Note: the PDK is modified. The flow below ran on ASAP7 with modified .lib files, in which the cells' delays, pin capacitances and power were randomly rescaled. The results are therefore not those of the original ASAP7. The other PDK files (.lef, .gds, wire RC) are unchanged.

**src/rtl/regfile_write_port.sv**
```systemverilog
// rtl/regfile_write_port.sv - register file write side: staged write, one-hot commit, clear sweep
module regfile_write_port #(
  parameter int WIDTH = 32
) (
  input  logic                  clock,
  input  logic                  ctrl_reset_n,
  input  logic                  wr_valid,
  output logic                  wr_ready,
  input  logic [4:0]            wr_addr,
  input  logic [WIDTH-1:0]      wr_data,
  input  logic                  clr_req,
  output logic                  busy,
  output logic                  pend_valid,
  output logic [4:0]            pend_addr,
  output logic [WIDTH-1:0]      pend_data,
  output logic                  wr_done,
  output logic [32*WIDTH-1:0]   regs_flat
);

  localparam logic [0:0] IDLE  = 1'b0;
  localparam logic [0:0] CLEAR = 1'b1;

  logic [0:0]  state;
  logic [4:0]  idx;
  logic        accept;
  logic [31:1] wr_en;
  logic [31:1] clr_en;

  // A clear request blocks acceptance in the same cycle, so clear wins a tie.
  assign wr_ready = (state == IDLE) && !clr_req;
  assign accept   = wr_valid && wr_ready;
  assign busy     = (state == CLEAR);

  // Clear-sweep sequencer: idx walks 1..31, returning to IDLE on the edge that zeroes reg 31.
  always_ff @(posedge clock or negedge ctrl_reset_n) begin
    if (!ctrl_reset_n) begin
      state <= IDLE;
      idx   <= 5'd1;
    end else if (state == IDLE) begin
      if (clr_req) begin
        state <= CLEAR;
        idx   <= 5'd1;
      end
    end else begin
      if (idx == 5'd31) begin
        state <= IDLE;
        idx   <= 5'd1;
      end else begin
        idx <= idx + 5'd1;
      end
    end
  end

  // Stage register: one entry, always drained the following edge; wr_done trails the commit.
  always_ff @(posedge clock or negedge ctrl_reset_n) begin
    if (!ctrl_reset_n) begin
      pend_valid <= 1'b0;
      pend_addr  <= 5'd0;
      pend_data  <= '0;
      wr_done    <= 1'b0;
    end else begin
      pend_valid <= accept;
      wr_done    <= pend_valid;
      if (accept) begin
        pend_addr <= wr_addr;
        pend_data <= wr_data;
      end
    end
  end

  // One-hot decode of the commit address and of the sweep index; entry 0 has no enable.
  always_comb begin
    wr_en  = '0;
    clr_en = '0;
    for (int i = 1; i < 32; i++) begin
      wr_en[i]  = pend_valid && (pend_addr == 5'(i));
      clr_en[i] = (state == CLEAR) && (idx == 5'(i));
    end
  end

  assign regs_flat[WIDTH-1:0] = '0;

  for (genvar g = 1; g < 32; g++) begin : g_reg
    logic [WIDTH-1:0] r;

    // Storage register g: sweep zeroing takes priority over a commit.
    always_ff @(posedge clock or negedge ctrl_reset_n) begin
      if (!ctrl_reset_n) begin
        r <= '0;
      end else if (clr_en[g]) begin
        r <= '0;
      end else if (wr_en[g]) begin
        r <= pend_data;
      end
    end

    assign regs_flat[g*WIDTH +: WIDTH] = r;
  end

endmodule

```
**config.mk**
```make
export PLATFORM = asap7
export DESIGN_NAME = regfile_write_port
export DESIGN_NICKNAME = d
export VERILOG_FILES = /design/src/rtl/regfile_write_port.sv
export SDC_FILE = /design/constraint.sdc
export NUM_CORES = 1
export LEC_CHECK = 0
export BUFFER_PORTS_ARGS = -buffer_cell BUFx4_ASAP7_75t_R
export CAP_MARGIN = 10
export CORE_MARGIN = 3
export CORE_UTILIZATION = 50
export CORNER = TC
export CTS_CLUSTER_DIAMETER = 8
export CTS_CLUSTER_SIZE = 24
export DETAILED_ROUTE_END_ITERATION = 10
export PLACE_DENSITY = 0.86
export SLEW_MARGIN = 30
export SYNTH_ARGS = -nofsm -noshare
export SYNTH_HDL_FRONTEND = slang
export SYNTH_SLANG_ARGS = --single-unit
export TC_NLDM_LIB_FILES = /design/modified/asap7sc7p5t_AO_RVT_TT_nldm_211120.lib /design/modified/asap7sc7p5t_INVBUF_RVT_TT_nldm_220122.lib /design/modified/asap7sc7p5t_OA_RVT_TT_nldm_211120.lib /design/modified/asap7sc7p5t_SIMPLE_RVT_TT_nldm_211120.lib /design/modified/asap7sc7p5t_SEQ_RVT_TT_nldm_220123.lib
```
**constraint.sdc**
```tcl
# times in ps, capacitances in fF
create_clock -name clock -period 610 [get_ports clock]
set_clock_uncertainty 10 [all_clocks]
set_input_delay 91.5 -clock clock [delete_from_list [all_inputs] [get_ports clock]]
set_output_delay 91.5 -clock clock [all_outputs]
set_load 2 [all_outputs]
```
**asap7_excerpts/config.mk**
```make
# From asap7/config.mk (excerpt)
# A value set with ?= is a default, which the design's own settings replace.
export DONT_USE_CELLS          = *x1p*_ASAP7* *xp*_ASAP7*
export DONT_USE_CELLS          += SDF* ICG*
export IO_PLACER_H             ?= M4
export IO_PLACER_V             ?= M5
export PLACE_DENSITY ?= 0.60
export MIN_ROUTING_LAYER       ?= M2
export MIN_CLK_ROUTING_LAYER   ?= M4
export MAX_ROUTING_LAYER       ?= M7
```
**asap7_excerpts/tech.lef**
```lef
# From asap7/lef/asap7_tech_1x_201209.lef (excerpt)
LAYER M2
  TYPE ROUTING ;
  DIRECTION HORIZONTAL ;
  WIDTH 0.018 ;
  PITCH 0.045 0.036 ;
END M2
LAYER M3
  TYPE ROUTING ;
  DIRECTION VERTICAL ;
  PITCH 0.036 ;
  WIDTH 0.018 ;
END M3
LAYER M4
  TYPE ROUTING ;
  DIRECTION HORIZONTAL ;
  PITCH 0.048 ;
  WIDTH 0.024 ;
END M4
LAYER M5
  TYPE ROUTING ;
  DIRECTION VERTICAL ;
  PITCH 0.048 ;
  WIDTH 0.024 ;
END M5
LAYER M6
  TYPE ROUTING ;
  DIRECTION HORIZONTAL ;
  PITCH 0.064 ;
  WIDTH 0.032 ;
END M6
LAYER M7
  TYPE ROUTING ;
  DIRECTION VERTICAL ;
  PITCH 0.064 ;
  WIDTH 0.032 ;
  TYPE ROUTING ;
  DIRECTION VERTICAL ;
END M7
# From asap7/lef/asap7sc7p5t_28_R_1x_220121a.lef (excerpt)
SITE asap7sc7p5t
  CLASS CORE ;
  SIZE 0.054 BY 0.270 ;
END asap7sc7p5t
```
**asap7_excerpts/setRC.tcl**
```tcl
# From asap7/setRC.tcl (excerpt)
# kohm/um and fF/um, for estimates until the routed wires are extracted.
set_layer_rc -layer M2 -resistance 4.62311E-02 -capacitance 1.84542E-01
set_layer_rc -layer M3 -resistance 3.63251E-02 -capacitance 1.53955E-01
set_layer_rc -layer M4 -resistance 2.03083E-02 -capacitance 1.89434E-01
set_layer_rc -layer M5 -resistance 1.93005E-02 -capacitance 1.71593E-01
set_layer_rc -layer M6 -resistance 1.18619E-02 -capacitance 1.76146E-01
set_layer_rc -layer M7 -resistance 1.25311E-02 -capacitance 1.47030E-01
set_wire_rc -signal -resistance 3.23151E-02 -capacitance 1.73323E-01
set_wire_rc -clock -resistance 5.13971E-02 -capacitance 1.44549E-01
```
**asap7_excerpts/modified/cells.lib**
```liberty
/* modified .lib (not the original values) */
/* An excerpt, not the whole library; the values are the modified ones that the flow read. It holds,
   for a selection of cell families, the type with the most instances after synthesis of run 1. Some
   cells of the worst setup path after layout of run 1 are included. Some of that path's arcs have
   their delay table, with only the index points near the path's slews and loads. Further tables are
   examples, with their first few index points only. Units and nominal conditions, the same in each
   file, are given once. Other cells, attributes and tables are omitted. */
/* /design/modified/asap7sc7p5t_AO_RVT_TT_nldm_211120.lib (modified) */
library (asap7sc7p5t_AO_RVT_TT_nldm_211120) {
  delay_model : table_lookup;
  capacitive_load_unit (1,ff);
  leakage_power_unit : "1pW";
  time_unit : "1ps";
  voltage_unit : "1V";
  nom_voltage : 0.7;
  lu_table_template (delay_template_7x7_x1) {
    variable_1 : input_net_transition;
    variable_2 : total_output_net_capacitance;
  }
  cell (AO21x1_ASAP7_75t_R) {
    area : 0.08748;
    leakage_power () {
      value : 86.1464;
    }
    pin (Y) {
      direction : output;
      function : "(A1 * A2) + (B)";
      timing () {
        related_pin : "A1";
        timing_sense : positive_unate;
        timing_type : combinational;
        cell_rise (delay_template_7x7_x1) {
          index_1 ("5, 10, 20");
          index_2 ("0.72, 1.44, 2.88");
          values ( \
            "20.0259, 23.9565, 31.0987", \
            "21.3566, 25.2852, 32.421", \
            "23.8008, 27.7337, 34.8839" \
          );
        }
      }
    }
    pin (A1) {
      direction : input;
      capacitance : 0.611627;
      rise_capacitance : 0.611627;
      fall_capacitance : 0.602227;
    }
    pin (A2) {
      direction : input;
      capacitance : 0.627022;
      rise_capacitance : 0.627022;
      fall_capacitance : 0.626571;
    }
    pin (B) {
      direction : input;
      capacitance : 0.627811;
      rise_capacitance : 0.620961;
      fall_capacitance : 0.627811;
    }
  }
}
/* /design/modified/asap7sc7p5t_INVBUF_RVT_TT_nldm_220122.lib (modified) */
library (asap7sc7p5t_INVBUF_RVT_TT_nldm_211120) {
  lu_table_template (delay_template_7x7_x1) {
    variable_1 : input_net_transition;
    variable_2 : total_output_net_capacitance;
  }
  cell (BUFx2_ASAP7_75t_R) {
    area : 0.0729;
    leakage_power () {
      value : 111.869;
    }
    pin (Y) {
      direction : output;
      function : "A";
    }
    pin (A) {
      direction : input;
      capacitance : 0.710591;
      rise_capacitance : 0.710591;
      fall_capacitance : 0.710526;
    }
  }
  cell (BUFx3_ASAP7_75t_R) {
    area : 0.08748;
    pin (Y) {
      direction : output;
      function : "A";
      timing () {
        related_pin : "A";
        timing_sense : positive_unate;
        timing_type : combinational;
        cell_rise (delay_template_7x7_x1) {
          index_1 ("40, 80, 160");
          index_2 ("23.04, 46.08, 92.16");
          values ( \
            "63.3597, 98.0117, 167.528", \
            "71.6399, 106.371, 175.943", \
            "82.7789, 117.633, 187.495" \
          );
        }
        cell_fall (delay_template_7x7_x1) {
          index_1 ("20, 40, 80");
          index_2 ("1.44, 2.88, 5.76, 11.52");
          values ( \
            "25.1056, 27.6295, 31.889, 39.3028", \
            "32.1806, 34.8357, 39.2364, 46.8714", \
            "41.9543, 44.8107, 49.4681, 57.3643" \
          );
        }
      }
    }
    pin (A) {
      direction : input;
      capacitance : 0.837355;
      rise_capacitance : 0.837355;
      fall_capacitance : 0.837323;
    }
  }
  cell (BUFx4_ASAP7_75t_R) {
    area : 0.10206;
    pin (Y) {
      direction : output;
      function : "A";
      timing () {
        related_pin : "A";
        timing_sense : positive_unate;
        timing_type : combinational;
        cell_rise (delay_template_7x7_x1) {
          index_1 ("80, 160, 320");
          index_2 ("2.88, 5.76");
          values ( \
            "52.0625, 56.6232", \
            "67.564, 72.5251", \
            "87.4416, 93.1316" \
          );
        }
      }
    }
    pin (A) {
      direction : input;
      capacitance : 0.716539;
      rise_capacitance : 0.716539;
      fall_capacitance : 0.71633;
    }
  }
  cell (INVx1_ASAP7_75t_R) {
    area : 0.04374;
    leakage_power () {
      value : 31.2069;
    }
    pin (Y) {
      direction : output;
      function : "!A";
    }
    pin (A) {
      direction : input;
      capacitance : 0.737714;
      rise_capacitance : 0.737714;
      fall_capacitance : 0.73738;
    }
  }
  cell (INVx2_ASAP7_75t_R) {
    area : 0.05832;
    pin (Y) {
      direction : output;
      function : "!A";
      timing () {
        related_pin : "A";
        timing_sense : negative_unate;
        timing_type : combinational;
        cell_rise (delay_template_7x7_x1) {
          index_1 ("20, 40");
          index_2 ("5.76, 11.52");
          values ( \
            "25.56, 39.4989", \
            "34.2078, 48.7082" \
          );
        }
      }
    }
    pin (A) {
      direction : input;
      capacitance : 1.41944;
      rise_capacitance : 1.41944;
      fall_capacitance : 1.41802;
    }
  }
}
/* /design/modified/asap7sc7p5t_OA_RVT_TT_nldm_211120.lib (modified) */
library (asap7sc7p5t_OA_RVT_TT_nldm_211120) {
  lu_table_template (delay_template_7x7_x1) {
    variable_1 : input_net_transition;
    variable_2 : total_output_net_capacitance;
  }
  power_lut_template (power_template_7x7_x1) {
    variable_1 : input_transition_time;
    variable_2 : total_output_net_capacitance;
  }
  cell (OA211x2_ASAP7_75t_R) {
    area : 0.11664;
    leakage_power () {
      value : 141.017;
    }
    pin (Y) {
      direction : output;
      function : "(A1 * B * C) + (A2 * B * C)";
      timing () {
        related_pin : "A1";
        timing_sense : positive_unate;
        timing_type : combinational;
        cell_rise (delay_template_7x7_x1) {
          index_1 ("5, 10");
          index_2 ("1.44, 2.88, 5.76");
          values ( \
            "24.7467, 28.6851, 35.2605", \
            "26.0722, 30.0154, 36.5831" \
          );
        }
      }
      internal_power () {
        related_pin : "C";
        when : "(!A1 * A2 * B)";
        rise_power (power_template_7x7_x1) {
          index_1 ("5, 10");
          index_2 ("1.44, 2.88");
          values ( \
            "0.125891, 0.130026", \
            "0.124573, 0.128801" \
          );
        }
      }
    }
    pin (A1) {
      direction : input;
      capacitance : 0.722376;
      rise_capacitance : 0.715022;
      fall_capacitance : 0.722376;
    }
    pin (A2) {
      direction : input;
      capacitance : 0.765024;
      rise_capacitance : 0.764643;
      fall_capacitance : 0.765024;
    }
    pin (B) {
      direction : input;
      capacitance : 0.582842;
      rise_capacitance : 0.582842;
      fall_capacitance : 0.573573;
    }
    pin (C) {
      direction : input;
      capacitance : 0.598592;
      rise_capacitance : 0.598592;
      fall_capacitance : 0.585867;
    }
  }
}
/* /design/modified/asap7sc7p5t_SIMPLE_RVT_TT_nldm_211120.lib (modified) */
library (asap7sc7p5t_SIMPLE_RVT_TT_nldm_211120) {
  lu_table_template (delay_template_7x7_x1) {
    variable_1 : input_net_transition;
    variable_2 : total_output_net_capacitance;
  }
  power_lut_template (power_template_7x7_x1) {
    variable_1 : input_transition_time;
    variable_2 : total_output_net_capacitance;
  }
  cell (AND2x2_ASAP7_75t_R) {
    area : 0.08748;
    leakage_power () {
      value : 116.833;
    }
    pin (Y) {
      direction : output;
      function : "(A * B)";
      timing () {
        related_pin : "A";
        timing_sense : positive_unate;
        timing_type : combinational;
        cell_rise (delay_template_7x7_x1) {
          index_1 ("5, 10");
          index_2 ("1.44, 2.88, 5.76");
          values ( \
            "14.7162, 17.4298, 22.1446", \
            "15.6335, 18.339, 23.0719" \
          );
        }
      }
    }
    pin (A) {
      direction : input;
      capacitance : 0.724989;
      rise_capacitance : 0.724989;
      fall_capacitance : 0.705155;
    }
    pin (B) {
      direction : input;
      capacitance : 0.789483;
      rise_capacitance : 0.789037;
      fall_capacitance : 0.789483;
    }
  }
  cell (NAND2x1_ASAP7_75t_R) {
    area : 0.08748;
    leakage_power () {
      value : 72.076;
    }
    pin (Y) {
      direction : output;
      function : "(!A) + (!B)";
      timing () {
        related_pin : "A";
        timing_sense : negative_unate;
        timing_type : combinational;
        cell_rise (delay_template_7x7_x1) {
          index_1 ("5, 10");
          index_2 ("0.72, 1.44, 2.88");
          values ( \
            "11.4148, 14.6754, 21.0351", \
            "13.3018, 16.6694, 23.0078" \
          );
        }
      }
      internal_power () {
        related_pin : "B";
        rise_power (power_template_7x7_x1) {
          index_1 ("5, 10");
          index_2 ("0.72, 1.44, 2.88");
          values ( \
            "0.188078, 0.19556, 0.201619", \
            "0.180679, 0.186541, 0.193321" \
          );
        }
      }
    }
    pin (A) {
      direction : input;
      capacitance : 1.03969;
      rise_capacitance : 1.03969;
      fall_capacitance : 1.00167;
    }
    pin (B) {
      direction : input;
      capacitance : 1.03985;
      rise_capacitance : 1.03829;
      fall_capacitance : 1.03985;
    }
  }
  cell (NOR2x1_ASAP7_75t_R) {
    area : 0.08748;
    leakage_power () {
      value : 41.0314;
    }
    pin (Y) {
      direction : output;
      function : "(!A * !B)";
      timing () {
        related_pin : "A";
        timing_sense : negative_unate;
        timing_type : combinational;
        cell_rise (delay_template_7x7_x1) {
          index_1 ("5, 10");
          index_2 ("0.72, 1.44, 2.88");
          values ( \
            "10.2557, 13.356, 19.4637", \
            "11.9173, 15.042, 21.1814" \
          );
        }
      }
    }
    pin (A) {
      direction : input;
      capacitance : 1.1015;
      rise_capacitance : 1.06012;
      fall_capacitance : 1.1015;
    }
    pin (B) {
      direction : input;
      capacitance : 1.1189;
      rise_capacitance : 1.1189;
      fall_capacitance : 1.11618;
    }
  }
  cell (OR3x1_ASAP7_75t_R) {
    area : 0.08748;
    leakage_power () {
      value : 93.8472;
    }
    pin (Y) {
      direction : output;
      function : "(A) + (B) + (C)";
      timing () {
        related_pin : "A";
        timing_sense : positive_unate;
        timing_type : combinational;
        cell_rise (delay_template_7x7_x1) {
          index_1 ("5, 10, 20");
          index_2 ("0.72, 1.44");
          values ( \
            "10.2446, 12.601", \
            "11.5349, 13.8869", \
            "13.7487, 16.1063" \
          );
        }
      }
    }
    pin (A) {
      direction : input;
      capacitance : 0.822198;
      rise_capacitance : 0.822198;
      fall_capacitance : 0.819283;
    }
    pin (B) {
      direction : input;
      capacitance : 0.768756;
      rise_capacitance : 0.753023;
      fall_capacitance : 0.768756;
    }
    pin (C) {
      direction : input;
      capacitance : 0.769154;
      rise_capacitance : 0.751952;
      fall_capacitance : 0.769154;
    }
  }
  cell (TIEHIx1_ASAP7_75t_R) {
    area : 0.04374;
    leakage_power () {
      value : 0.666393;
    }
    pin (H) {
      direction : output;
      function : "1";
    }
  }
  cell (XOR2x2_ASAP7_75t_R) {
    area : 0.16038;
    leakage_power () {
      value : 157.935;
    }
    pin (Y) {
      direction : output;
      function : "(A * !B) + (!A * B)";
      timing () {
        related_pin : "A";
        timing_sense : positive_unate;
        timing_type : combinational;
        when : "!B";
        cell_rise (delay_template_7x7_x1) {
          index_1 ("5, 10, 20");
          index_2 ("1.44, 2.88");
          values ( \
            "21.5015, 25.1481", \
            "22.6275, 26.2716", \
            "24.7153, 28.3424" \
          );
        }
      }
    }
    pin (A) {
      direction : input;
      capacitance : 1.12342;
      rise_capacitance : 1.02376;
      fall_capacitance : 1.12342;
    }
    pin (B) {
      direction : input;
      capacitance : 1.18588;
      rise_capacitance : 1.18588;
      fall_capacitance : 1.17649;
    }
  }
}
/* /design/modified/asap7sc7p5t_SEQ_RVT_TT_nldm_220123.lib (modified) */
library (asap7sc7p5t_SEQ_RVT_TT_nldm_220123) {
  lu_table_template (delay_template_7x7) {
    variable_1 : input_net_transition;
    variable_2 : total_output_net_capacitance;
  }
  power_lut_template (passive_power_template_7x1) {
    variable_1 : input_transition_time;
  }
  cell (DFFASRHQNx1_ASAP7_75t_R) {
    area : 0.37908;
    leakage_power () {
      value : 265.471;
    }
    pin (QN) {
      direction : output;
      function : "IQN";
      timing () {
        related_pin : "CLK";
        timing_sense : non_unate;
        timing_type : rising_edge;
        cell_fall (delay_template_7x7) {
          index_1 ("20, 40");
          index_2 ("0.72, 1.44");
          values ( \
            "78.6177, 86.6072", \
            "86.3692, 94.3682" \
          );
        }
      }
    }
    pin (CLK) {
      direction : input;
      capacitance : 0.564737;
      rise_capacitance : 0.564737;
      fall_capacitance : 0.562537;
      internal_power () {
        when : "(!D * !RESETN * !SETN * !QN)";
        rise_power (passive_power_template_7x1) {
          index_1 ("5, 10");
          values ( \
            "0.160208, 0.158465" \
          );
        }
      }
    }
    pin (D) {
      direction : input;
      capacitance : 0.685248;
      rise_capacitance : 0.685248;
      fall_capacitance : 0.681681;
    }
    pin (RESETN) {
      direction : input;
      capacitance : 0.902544;
      rise_capacitance : 0.902544;
      fall_capacitance : 0.899535;
    }
    pin (SETN) {
      direction : input;
      capacitance : 1.31693;
      rise_capacitance : 1.31423;
      fall_capacitance : 1.31693;
    }
    ff (IQN,IQNN) {
      clear : "!SETN";
      clocked_on : "CLK";
      next_state : "!D";
      preset : "!RESETN";
    }
  }
}
```
The following results are with the modified .lib, not the original.
# The excerpt's cells in the synthesized netlist of run 1
[synth_cell_usage]
columns = ["cell", "n", "total_area_um2"]
rows = [
  ["DFFASRHQNx1", 1037, 393.106],
  ["INVx1", 1031, 45.096],
  ["OA211x2", 959, 111.858],
  ["NAND2x1", 866, 75.758],
  ["BUFx2", 299, 21.797],
  ["AO21x1", 161, 14.084],
  ["BUFx3", 92, 8.048],
  ["OR3x1", 74, 6.474],
  ["NOR2x1", 71, 6.211],
  ["AND2x2", 11, 0.962],
  ["INVx2", 5, 0.292],
  ["XOR2x2", 1, 0.160],
  ["TIEHIx1", 1, 0.044],
  ["types not in the excerpt (17)", 183, 25.515],
  ["total", 4791, 709.404],
]

# Cell delays on the worst setup path of the routed design of run 1
# Extracted parasitics: loads include the wires, and delays are computed at the effective capacitance, not at the whole load.
[layout_launch]
path_type = "flip-flop to output port"
launch_clock_arrival_ps = 132.2
[layout_path_arcs]
columns = ["cell", "arc", "edges", "wire_delay_in_ps", "input_slew_ps", "load_fF", "arc_delay_ps"]
rows = [
  ["DFFASRHQNx1", "CLK to QN", "rise to fall", 0.0, 21.1, 0.96, 81.7],
  ["BUFx3", "A to Y", "fall to fall", 0.1, 31.5, 5.47, 34.8],
  ["INVx2", "A to Y", "fall to rise", 2.0, 22.0, 7.03, 29.2],
  ["BUFx3", "A to Y", "rise to rise", 0.3, 43.7, 35.81, 72.3],
  ["BUFx4", "A to Y", "rise to rise", 20.9, 150.5, 2.64, 65.2],
]
[layout_capture]
arrival_time_ps = 439.1
required_ps = 508.5
setup_slack_ps = 69.4

The following results are with the modified .lib, not the original.
==> results by group, run 1 <==
Status
  – Status: finished, final reports clean

Synth
  – Async S/R FF share, synth: 1.00
  – Syn avg cell area: between 0.1 and 0.15 sq um
  – Synth top area cells: DFFASRHQNx1 (55%), OA211x2 (16%), NAND2x1 (11%)
  – Yosys top cell area share: 0.554
  – Cells after Synth: about 4800
  – Unique masters post-synth: 30
  – Synth top cells by count: DFFASRHQNx1 (1037), INVx1 (1031), OA211x2 (959)
  – Mapped cell area: 709 sq um
  – Register area share after synthesis: 0.554
  – Synth area leader: DFFASRHQNx1
  – Ys flop type: DFFASRHQNx1
  – Most frequent cell after synthesis: DFFASRHQNx1
  – Synth Register Bits: between 1000 and 1500
  – Ys Warns: 1

Global route
  – Vias in the first global route: 47399
  – Pin count of the biggest net entering global routing: 100
  – Total GRT Usage: 0.158
  – First-pass GRT wire length: 35500 um
  – GRT overflow: 0

STA
  – Slew @ Worst Pin: ~250 ps
  – Final min period: roughly 540 ps
  – Final Hold Viols: 0
  – Setup violators final: 0
  – Max Freq: between 1.5 and 2 GHz
  – RSZ-0062 raised after global routing: false
  – Period utilisation layout: 0.886
  – Setup_tns: 0 ps
  – Final WS setup: 69.4 ps
  – Max-slew violations: 0
  – Slew headroom: 0.214

Floorplan
  – Io pins: 1106
  – Die Wd: 43.7 um
  – Die Span Y: 43.7 um
  – Die ar.: 1910 sq um
  – Core area: 1400 sq um
  – Std cell rows: ~140
  – Initial Util: 0.506

Final layout
  – Fin area: ~900 sq um
  – Layout cell share with drive strength beyond 1: 0.363
  – Syn-to-layout area delta: 26.3%
  – Fillers: 6238
  – Multi-input gate area: between 200 and 250 sq um
  – Final Util: 0.639
  – Fin nets: 6825
  – # diodes: 0
  – Register area: 393 sq um
  – Final cell count without fillers: 7183

Critical path
  – Worst-path fanout max: 33
  – Required time of the critical path: 508 ps
  – Crit path capture type: output port
  – Startpoint Class: flip-flop
  – Reg2reg start: pend_addr[2]
  – Worst Setup Path Type: reg -> out
  – Crit Reg-Reg Endpoint: g_reg[1].r[10]
  – Arrival @ worst endpoint: 439 ps
  – R2R setup slack: 115 ps
  – Worst R2R Path Depth: 5

Route
  – Routed WL per cell: 3.67 um
  – DRC: 0
  – DR pass1 iterations: 6
  – 1st-iter DRT viols: 2112
  – Drt via density: 8.00
  – M4 WL: 5770 um
  – Vias: 57488
  – Total routed wirelength: 26300 um
  – M3 wire length: 12200 um
  – DRT M2 WL: just under 7000 um
  – Routed Antenna Nets: 0

Placed design
  – Placed cell count: 6956
  – Dpl hpwl: 18800 um
  – Worst slack, placed: approximately 130 ps
  – Port-buffer cells: 1073
  – Gpl congestion: around 0.59
  – Placed Area: roughly 850 sq um

Hold path
  – Min-delay src: wr_data[13]
  – Worst Hold Endpoint: pend_data[13]
  – Hold WC Path Type: in -> reg
  – Hold depth: 4

Run
  – Max-cap violations: 0

Clock tree
  – CTS tree: built
  – Clk root buf: BUFx8
  – Total CTS buffers: 72
  – CTS max path bufs: 3
  – CTS H-tree depth: 3
  – Clock-pin slew on the worst setup and hold paths: 27 ps
  – CTS sink count: between 1000 and 1500
  – Worst skew pair latency: 140 ps

Power
  – PwrDens: 6410 nW/um^2
  – Maximum VDD drop: around 0.0063 V
  – Pleak: ~660 nW
power breakdown:
group / switching, W / internal, W
clock: 0.00108 / 0.000767
sequential: 0.000273 / 0.00102
combinational: 0.00175 / 0.000852
total: 0.00310 / 0.00264
critical path, cell delays in order, from the launching register on:
cell         delay, ps
DFFASRHQNx1         82
BUFx3               35
INVx2               29
BUFx3               72
BUFx4               65
how the worst max path moves through the flow:
stage	from	to	slack [ps]
floorplan	pend_addr[0]	g_reg[26].r[30]	251
global placement	pend_addr[2]	g_reg[1].r[1]	135
detailed placement	pend_addr[2]	g_reg[1].r[11]	131
CTS	pend_addr[4]	pend_addr[4]	12
global route	pend_addr[4]	pend_addr[4]	52
finish	pend_addr[4]	pend_addr[4]	69
flip-flops by register name, summed over array words and instances (netlist names):
register    cells
pend_data      32
pend_valid      1
pend_addr       5
idx             5
wr_done         1
g.r           992
busy            1
what timing repair did:
item | CTS | global route
pin swaps | 0 | 0
endpoints found under the setup margin | 1 | 1
hold endpoints to repair | 137 | 0
setup buffers | 1 | 2
hold buffers | 89 | 0
cells in the final DEF, fill, tap and decap left out, drive strengths merged, types with 2 or more instances in the layout:
cell,n
DFFASRHQN,1037
TIEHI,1037
AND3,5
INV,1056
OR2,7
CKINVDC,30
NOR2,71
AND4,5
OA211,959
AND2,11
AOI211,33
OAI21,5
OR5,15
NAND2,866
AO21,161
TIELO,32
BUF,1414
OR3,74
AO32,2
OR4,13
final cells by class:
class                           count  share of cell area
Sequential cell                  1037               0.439
Tap cell                          346              0.0113
Clock inverter                     49              0.0149
Clock buffer                       78              0.0255
Inverter                         1037              0.0513
Timing Repair Buffer             1336               0.153
Multi-Input combinational cell   2231               0.254
Tie cell                         1069              0.0522
metrics by stage:
step / hold WS [ps] / total power, W
after floorplan: 45.0 / 0.00278
after global placement: 78.7 / 0.00383
after detailed placement: 78.6 / 0.00387
after CTS: 0.282 / 0.00571
after global routing: 2.50 / 0.00589
final: 12.6 / 0.00574
metal layers:
metal | up-vias | share of wire | track usage
M7 | - | 0.00034 | 0.000348
M6 | 4 | 0.0022 | 0
M5 | 40 | 0.057 | 0.0493
M4 | 1081 | 0.22 | 0.0994
M3 | 6967 | 0.46 | 0.306
M2 | 31257 | 0.26 | 0.324
M1 | 18139 | - | -
logic make-up after synthesis:
group,synth area share
XOR/XNOR,0.000226
flip-flops,0.554
AO/OA/AOI/OAI,0.187
AND/OR/NAND/NOR,0.133
buffers and inverters,0.125
other,0.000123
No activity file was read; power rests on OpenSTA's default activity.
==> inputs of run 2 (changes only) <==
- MAX_ROUTING_LAYER: unset -> M5
The following results are with the modified .lib, not the original.
==> run 2 against run 1 <==
Effect of this change:
- first-iteration DRC count is 8.1% higher
- die area stayed put
- via count is 0.25% lower
- largest power group unchanged
- worst hold slack worse by 2.9 ps
- combinational power is 2% higher
- cell count hardly changed
- sequential power hardly changed
==> results by group, run 2 (synthesis gave the netlist of run 1 again) <==
Global route
  – Total GRT Usage: 0.206
  – First-pass GRT wire length: between 30000 and 40000 um
  – Pin count of the biggest net entering global routing: 100
  – Vias in the first global route: between 40000 and 50000
  – GRT overflow: 0

Critical path
  – Arrival @ worst endpoint: 461 ps
  – Worst-path fanout max: 33
  – CP peak stage delay: around 110 ps
  – CP max-delay cell: DFFASRHQNx1
  – Startpoint Class: flip-flop
  – Crit path capture type: output port
  – Crit-path cells: INVx2 -> BUFx3 -> BUFx4
  – Required time of the critical path: 508 ps
  – Worst Setup Path Type: reg -> out

Final layout
  – Fin nets: 6832
  – Max reg flops: 992
  – Fillers: between 6000 and 7000
  – # diodes: 0
  – Fin area: 890 sq um
  – Multi-input gate area: 227 sq um
  – Syn-to-layout area delta: 25.5%
  – Largest regs: g.r: 992 flops, pend_data: 32 flops
  – Commonest non-fill, non-tap cell in the layout: BUFx4
  – Layout cell share with drive strength beyond 1: 0.362
  – Reg with most FFs: g.r
  – Register area: ~390 sq um
  – Most frequent cells in the layout: BUFx4 (1072), DFFASRHQNx1 (1037), TIEHIx1 (1037), INVx1 (999), OA211x2 (959)
  – Final Util: 0.635

Power
  – Maximum VDD drop: 0.00486 V
  – PwrDens: 6260 nW/um^2
  – Switching pwr: ~0.003 W
  – Switching part of the total power: 0.537
  – Logic pwr share: 0.474
  – Pwr Total: ~0.0056 W
  – Clock share of power: 0.293
  – Pleak: 656 nW
  – Power Internal: 0.00258 W
  – Part of the power in registers: 0.233

Placed design
  – Gpl congestion: 0.645
  – Placed Area: approximately 850 sq um
  – Dpl hpwl: between 15000 and 20000 um
  – Port-buffer cells: 1073

Route
  – Routed WL per cell: 3.69 um
  – M4 WL: ~5700 um
  – DR pass1 iterations: 4
  – 1st-iter DRT viols: 2283
  – DRC: 0
  – M3 wire length: 12400 um
  – Drt via density: roughly 8
  – Vias: between 50000 and 60000
  – Routed Antenna Nets: 0
  – Total routed wirelength: 26500 um
  – DRT M2 WL: 6880 um

STA
  – RSZ-0062 raised after global routing: false
  – Setup violators final: 0
  – Worst hold slack: just under 10 ps
  – Final min period: 563 ps
  – Period utilisation layout: 0.923
  – Final Hold Viols: 0
  – Setup_tns: 0 ps
  – Slew @ Worst Pin: 236 ps
  – Slew headroom: 0.264
  – Max Freq: 1.78 GHz
  – Max-slew violations: 0

Clock tree
  – Total CTS buffers: 61
  – CTS sink count: 1037
  – CTS H-tree depth: 2
  – Worst skew pair latency: 148 ps
  – CTS max path bufs: 3
  – Clk root buf: BUFx8
  – CTS tree: built
  – Clock-pin slew on the worst setup and hold paths: 25 ps

Floorplan
  – Std cell rows: 138
  – Die Wd: 43.7 um
  – Core area: 1400 sq um
  – Die Span Y: 43.7 um
  – Die ar.: 1910 sq um
  – Io pins: roughly 1100
  – Initial Util: 0.506

Status
  – Status: finished, final reports clean

Run
  – Max-cap violations: 0

Hold path
  – Hold WC Path Type: in -> reg
[run 2: cell types whose count changed in the layout (fill, tap and decap cells not counted), moves of 3 or more]
cell        previous run  this run
BUFx16f               63        58
BUFx2                 88       111
BUFx3                109       105
BUFx8                 14        11
CKINVDCx10             5         2
INVx13                 4         1
[run 2: stage by stage]
stage / std cells / setup WS (ps)
2_1_floorplan: 5858 / 251
3_3_place_gp: 6944 / 134
3_5_place_dp: 6956 / 129
4_1_cts: 7170 / 48.6
5_1_grt: 7178 / 29.9
6_report: 7178 / 47.1
[run 2: what timing repair did]
action                                  CTS  global route
setup buffers                             2             0
hold endpoints to repair                125             0
endpoints found under the setup margin    2             0
hold buffers                            108             0
[run 2: layout make-up]
| type | count | area share |
|---|---|---|
| clock inverter | 29 | 0.00860 |
| clock buffer | 75 | 0.0239 |
| tie | 1069 | 0.0525 |
| inverter | 1037 | 0.0516 |
| multi-input combinational | 2231 | 0.255 |
| timing repair buffer | 1354 | 0.155 |
| tap | 346 | 0.0113 |
| sequential | 1037 | 0.442 |
[run 2: per-layer routing]
layer | track usage | part of all wire | vias to the layer above
M1 | - | - | 18141
M2 | 0.323 | 0.26 | 31255
M3 | 0.312 | 0.47 | 6917
M4 | 0.0980 | 0.22 | 1032
M5 | 0.0467 | 0.056 | 0
M6 | - | 0 | 0
M7 | - | 0 | -
[run 2: power by group through the flow]
stage / logic, W / clock network, W / registers [W]
after floorplan: 0.00152 / 0 / 0.00126
after global placement: 0.00252 / 0 / 0.00131
after detailed placement: 0.00255 / 0 / 0.00132
after CTS: 0.00261 / 0.00162 / 0.00129
after global routing: 0.00272 / 0.00168 / 0.00131
final: 0.00264 / 0.00163 / 0.00130
[run 2: path summary, 6_finish.rpt]
path                            cells past startpoint           start  slack (ps)         endpoint
worst max-delay path                                3    pend_addr[4]          47     pend_addr[4]
worst min-delay path                                5      wr_addr[0]          10     pend_addr[0]
worst max register to register                      5    pend_addr[1]         104  g_reg[25].r[10]
worst min register to register                      1  g_reg[8].r[31]          79   g_reg[8].r[31]
max in group asynchronous                           5    ctrl_reset_n         413  g_reg[25].r[15]
min in group asynchronous                           4    ctrl_reset_n          17     pend_data[2]
[run 2: worst max-delay path, delay by kind of cell (launching register included)]
| kind | cells | cell delay [ps] |
|---|---|---|
| buf+inv | 3 | 188 |
| flops | 1 | 106 |
==> inputs of run 3 (changes only) <==
- CELL_PAD_IN_SITES_DETAIL_PLACEMENT: unset -> 1
- CELL_PAD_IN_SITES_GLOBAL_PLACEMENT: unset -> 1
- CORE_UTILIZATION: 50 -> 48
- PLACE_DENSITY: 0.86 -> 0.95
The following results are with the modified .lib, not the original.
==> run 3 against run 2 <==
Effect of this change:
- final area grew 0.16%
- register-to-register slack lost 33 ps
- highest routed layer unchanged
- wire length grew 21%
- via count grew 7.4%
- setup slack lost 24 ps
- sequential power is essentially flat
- total power grew 4.7%
- utilization shrank 2.5 points
- combinational power grew 2%
- largest power group unchanged
- die area grew 3.6%
- critical endpoint unchanged
- critical path depth is the same
==> results by group, run 3 (synthesis gave the netlist of run 1 again) <==
Final layout
  – Syn-to-layout area delta: 25.7%
  – Layout cell share with drive strength beyond 1: 0.361
  – Most frequent cells in the layout: BUFx4 (1072), DFFASRHQNx1 (1037), TIEHIx1 (1037), INVx1 (999), OA211x2 (959)
  – Largest regs: g.r: 992 flops, pend_data: 32 flops
  – Commonest non-fill, non-tap cell in the layout: BUFx4
  – Reg with most FFs: g.r
  – # diodes: 0
  – Fin nets: 6803
  – Max reg flops: about 1000
  – Final Util: 0.610

Floorplan
  – Initial Util: 0.485
  – Io pins: 1106
  – Die Span Y: between 40 and 50 um
  – Die ar.: between 1500 and 2000 sq um
  – Std cell rows: 141
  – Core area: ~1500 sq um
  – Die Wd: 44.4 um

Power
  – Maximum VDD drop: between 0.003 and 0.004 V
  – PwrDens: 6540 nW/um^2
  – Pleak: 657 nW

Placed design
  – Worst slack, placed: 103 ps
  – Gpl congestion: 0.659
  – Dpl hpwl: 20700 um
  – Port-buffer cells: 1073

Global route
  – M3 Resource Use GR: 0.379
  – Total GRT Usage: 0.240
  – GRT overflow: 0
  – M4 Resource Use GR: 0.111
  – Pin count of the biggest net entering global routing: roughly 110
  – Vias in the first global route: approximately 52000
  – Most Crowded Layer GR: M3
  – M2 Use GR: 0.347
  – First-pass GRT wire length: about 42000 um

Route
  – Routed WL per cell: 4.48 um
  – Drt via density: 8.60
  – Vias: 61610
  – DRC: 0
  – DR pass1 iterations: 6
  – Total routed wirelength: between 30000 and 40000 um
  – Routed Antenna Nets: 0
  – 1st-iter DRT viols: 2345

Critical path
  – Crit path capture type: output port
  – Crit Reg-Reg Endpoint: g_reg[1].r[28]
  – Critical path origin: pend_addr[4]
  – Arrival @ worst endpoint: 485 ps
  – Reg2reg start: pend_addr[2]
  – R2R setup slack: 71 ps
  – Worst-path fanout max: 33
  – Startpoint Class: flip-flop
  – Worst R2R Path Depth: 5
  – Worst Setup Path Type: reg -> out
  – Required time of the critical path: 508 ps

STA
  – RSZ-0062 raised after global routing: false
  – Slew @ Worst Pin: a little over 300 ps
  – Final WS setup: 23.5 ps
  – Max-slew violations: 0
  – Final min period: 586 ps
  – Final Hold Viols: 0
  – Setup violators final: 0
  – Setup_tns: 0 ps
  – Max Freq: 1.71 GHz
  – Period utilisation layout: 0.961
  – Slew headroom: 0.0279

Clock tree
  – Clock-pin slew on the worst setup and hold paths: 23 ps
  – Setup repair bufs after CTS: 0
  – Total CTS buffers: 70
  – CTS H-tree depth: 3
  – Worst skew pair latency: between 100 and 150 ps
  – Cts repair resizes: 0
  – CTS sink count: between 1000 and 1500
  – Clk root buf: BUFx8
  – CTS tree: built
  – CTS max path bufs: 3

Status
  – Status: finished, final reports clean

Hold path
  – Hold WC Path Type: in -> async

Run
  – Max-cap violations: 0
run 3: layout make-up:
cell class                 instances  area, sq um
tie                             1069         46.8
sequential                      1037          393
fill                            9998          570
clock inverter                    42         10.0
tap                              353         10.3
multi-input combinational       2231          227
timing repair buffer            1316          135
inverter                        1037         45.9
clock buffer                      82         23.0
run 3: where the power goes:
part | leakage (nW) | switching (W) | internal (W)
logic | 486 | 0.00184 | 0.000845
registers | 136 | 0.000307 | 0.00102
clock network | 34.8 | 0.00107 | 0.000749
run 3: how the worst max path moves through the flow:
stage	to
2_1_floorplan	g_reg[26].r[30]
3_3_place_gp	g_reg[11].r[19]
3_5_place_dp	g_reg[11].r[22]
4_1_cts	pend_addr[0]
5_1_grt	pend_addr[0]
6_report	pend_addr[4]
run 3: per-stage QoR:
step | instance area [sq um] | cells | power, W | hold WS (ps)
3_5_place_dp | 850 | 6950 | 0.00391 | 78.2
5_1_grt | 892 | 7167 | 0.00594 | 2.75
6_report | 892 | 7167 | 0.00583 | 10.9
3_3_place_gp | 849 | 6942 | 0.00385 | 75.8
4_1_cts | 889 | 7153 | 0.00571 | 0.971
2_1_floorplan | 756 | 5858 | 0.00278 | 45.0
run 3: metal layers:
| layer | part of all wire | wire [um] |
|---|---|---|
| M7 | 0 | 0 |
| M3 | 0.48 | 15400 |
| M4 | 0.20 | 6470 |
| M2 | 0.25 | 7980 |
| M6 | 0 | 0 |
| M5 | 0.070 | 2240 |
run 3: worst max-delay path: stages (launching register included):
cell,delay (ps)
DFFASRHQNx1,125
INVx2,58
BUFx3,79
BUFx4,67
run 3: repair_timing:
item	in CTS	in global routing
hold buffers	79	0
endpoints found under the hold margin	97	0
setup endpoints to repair	0	0
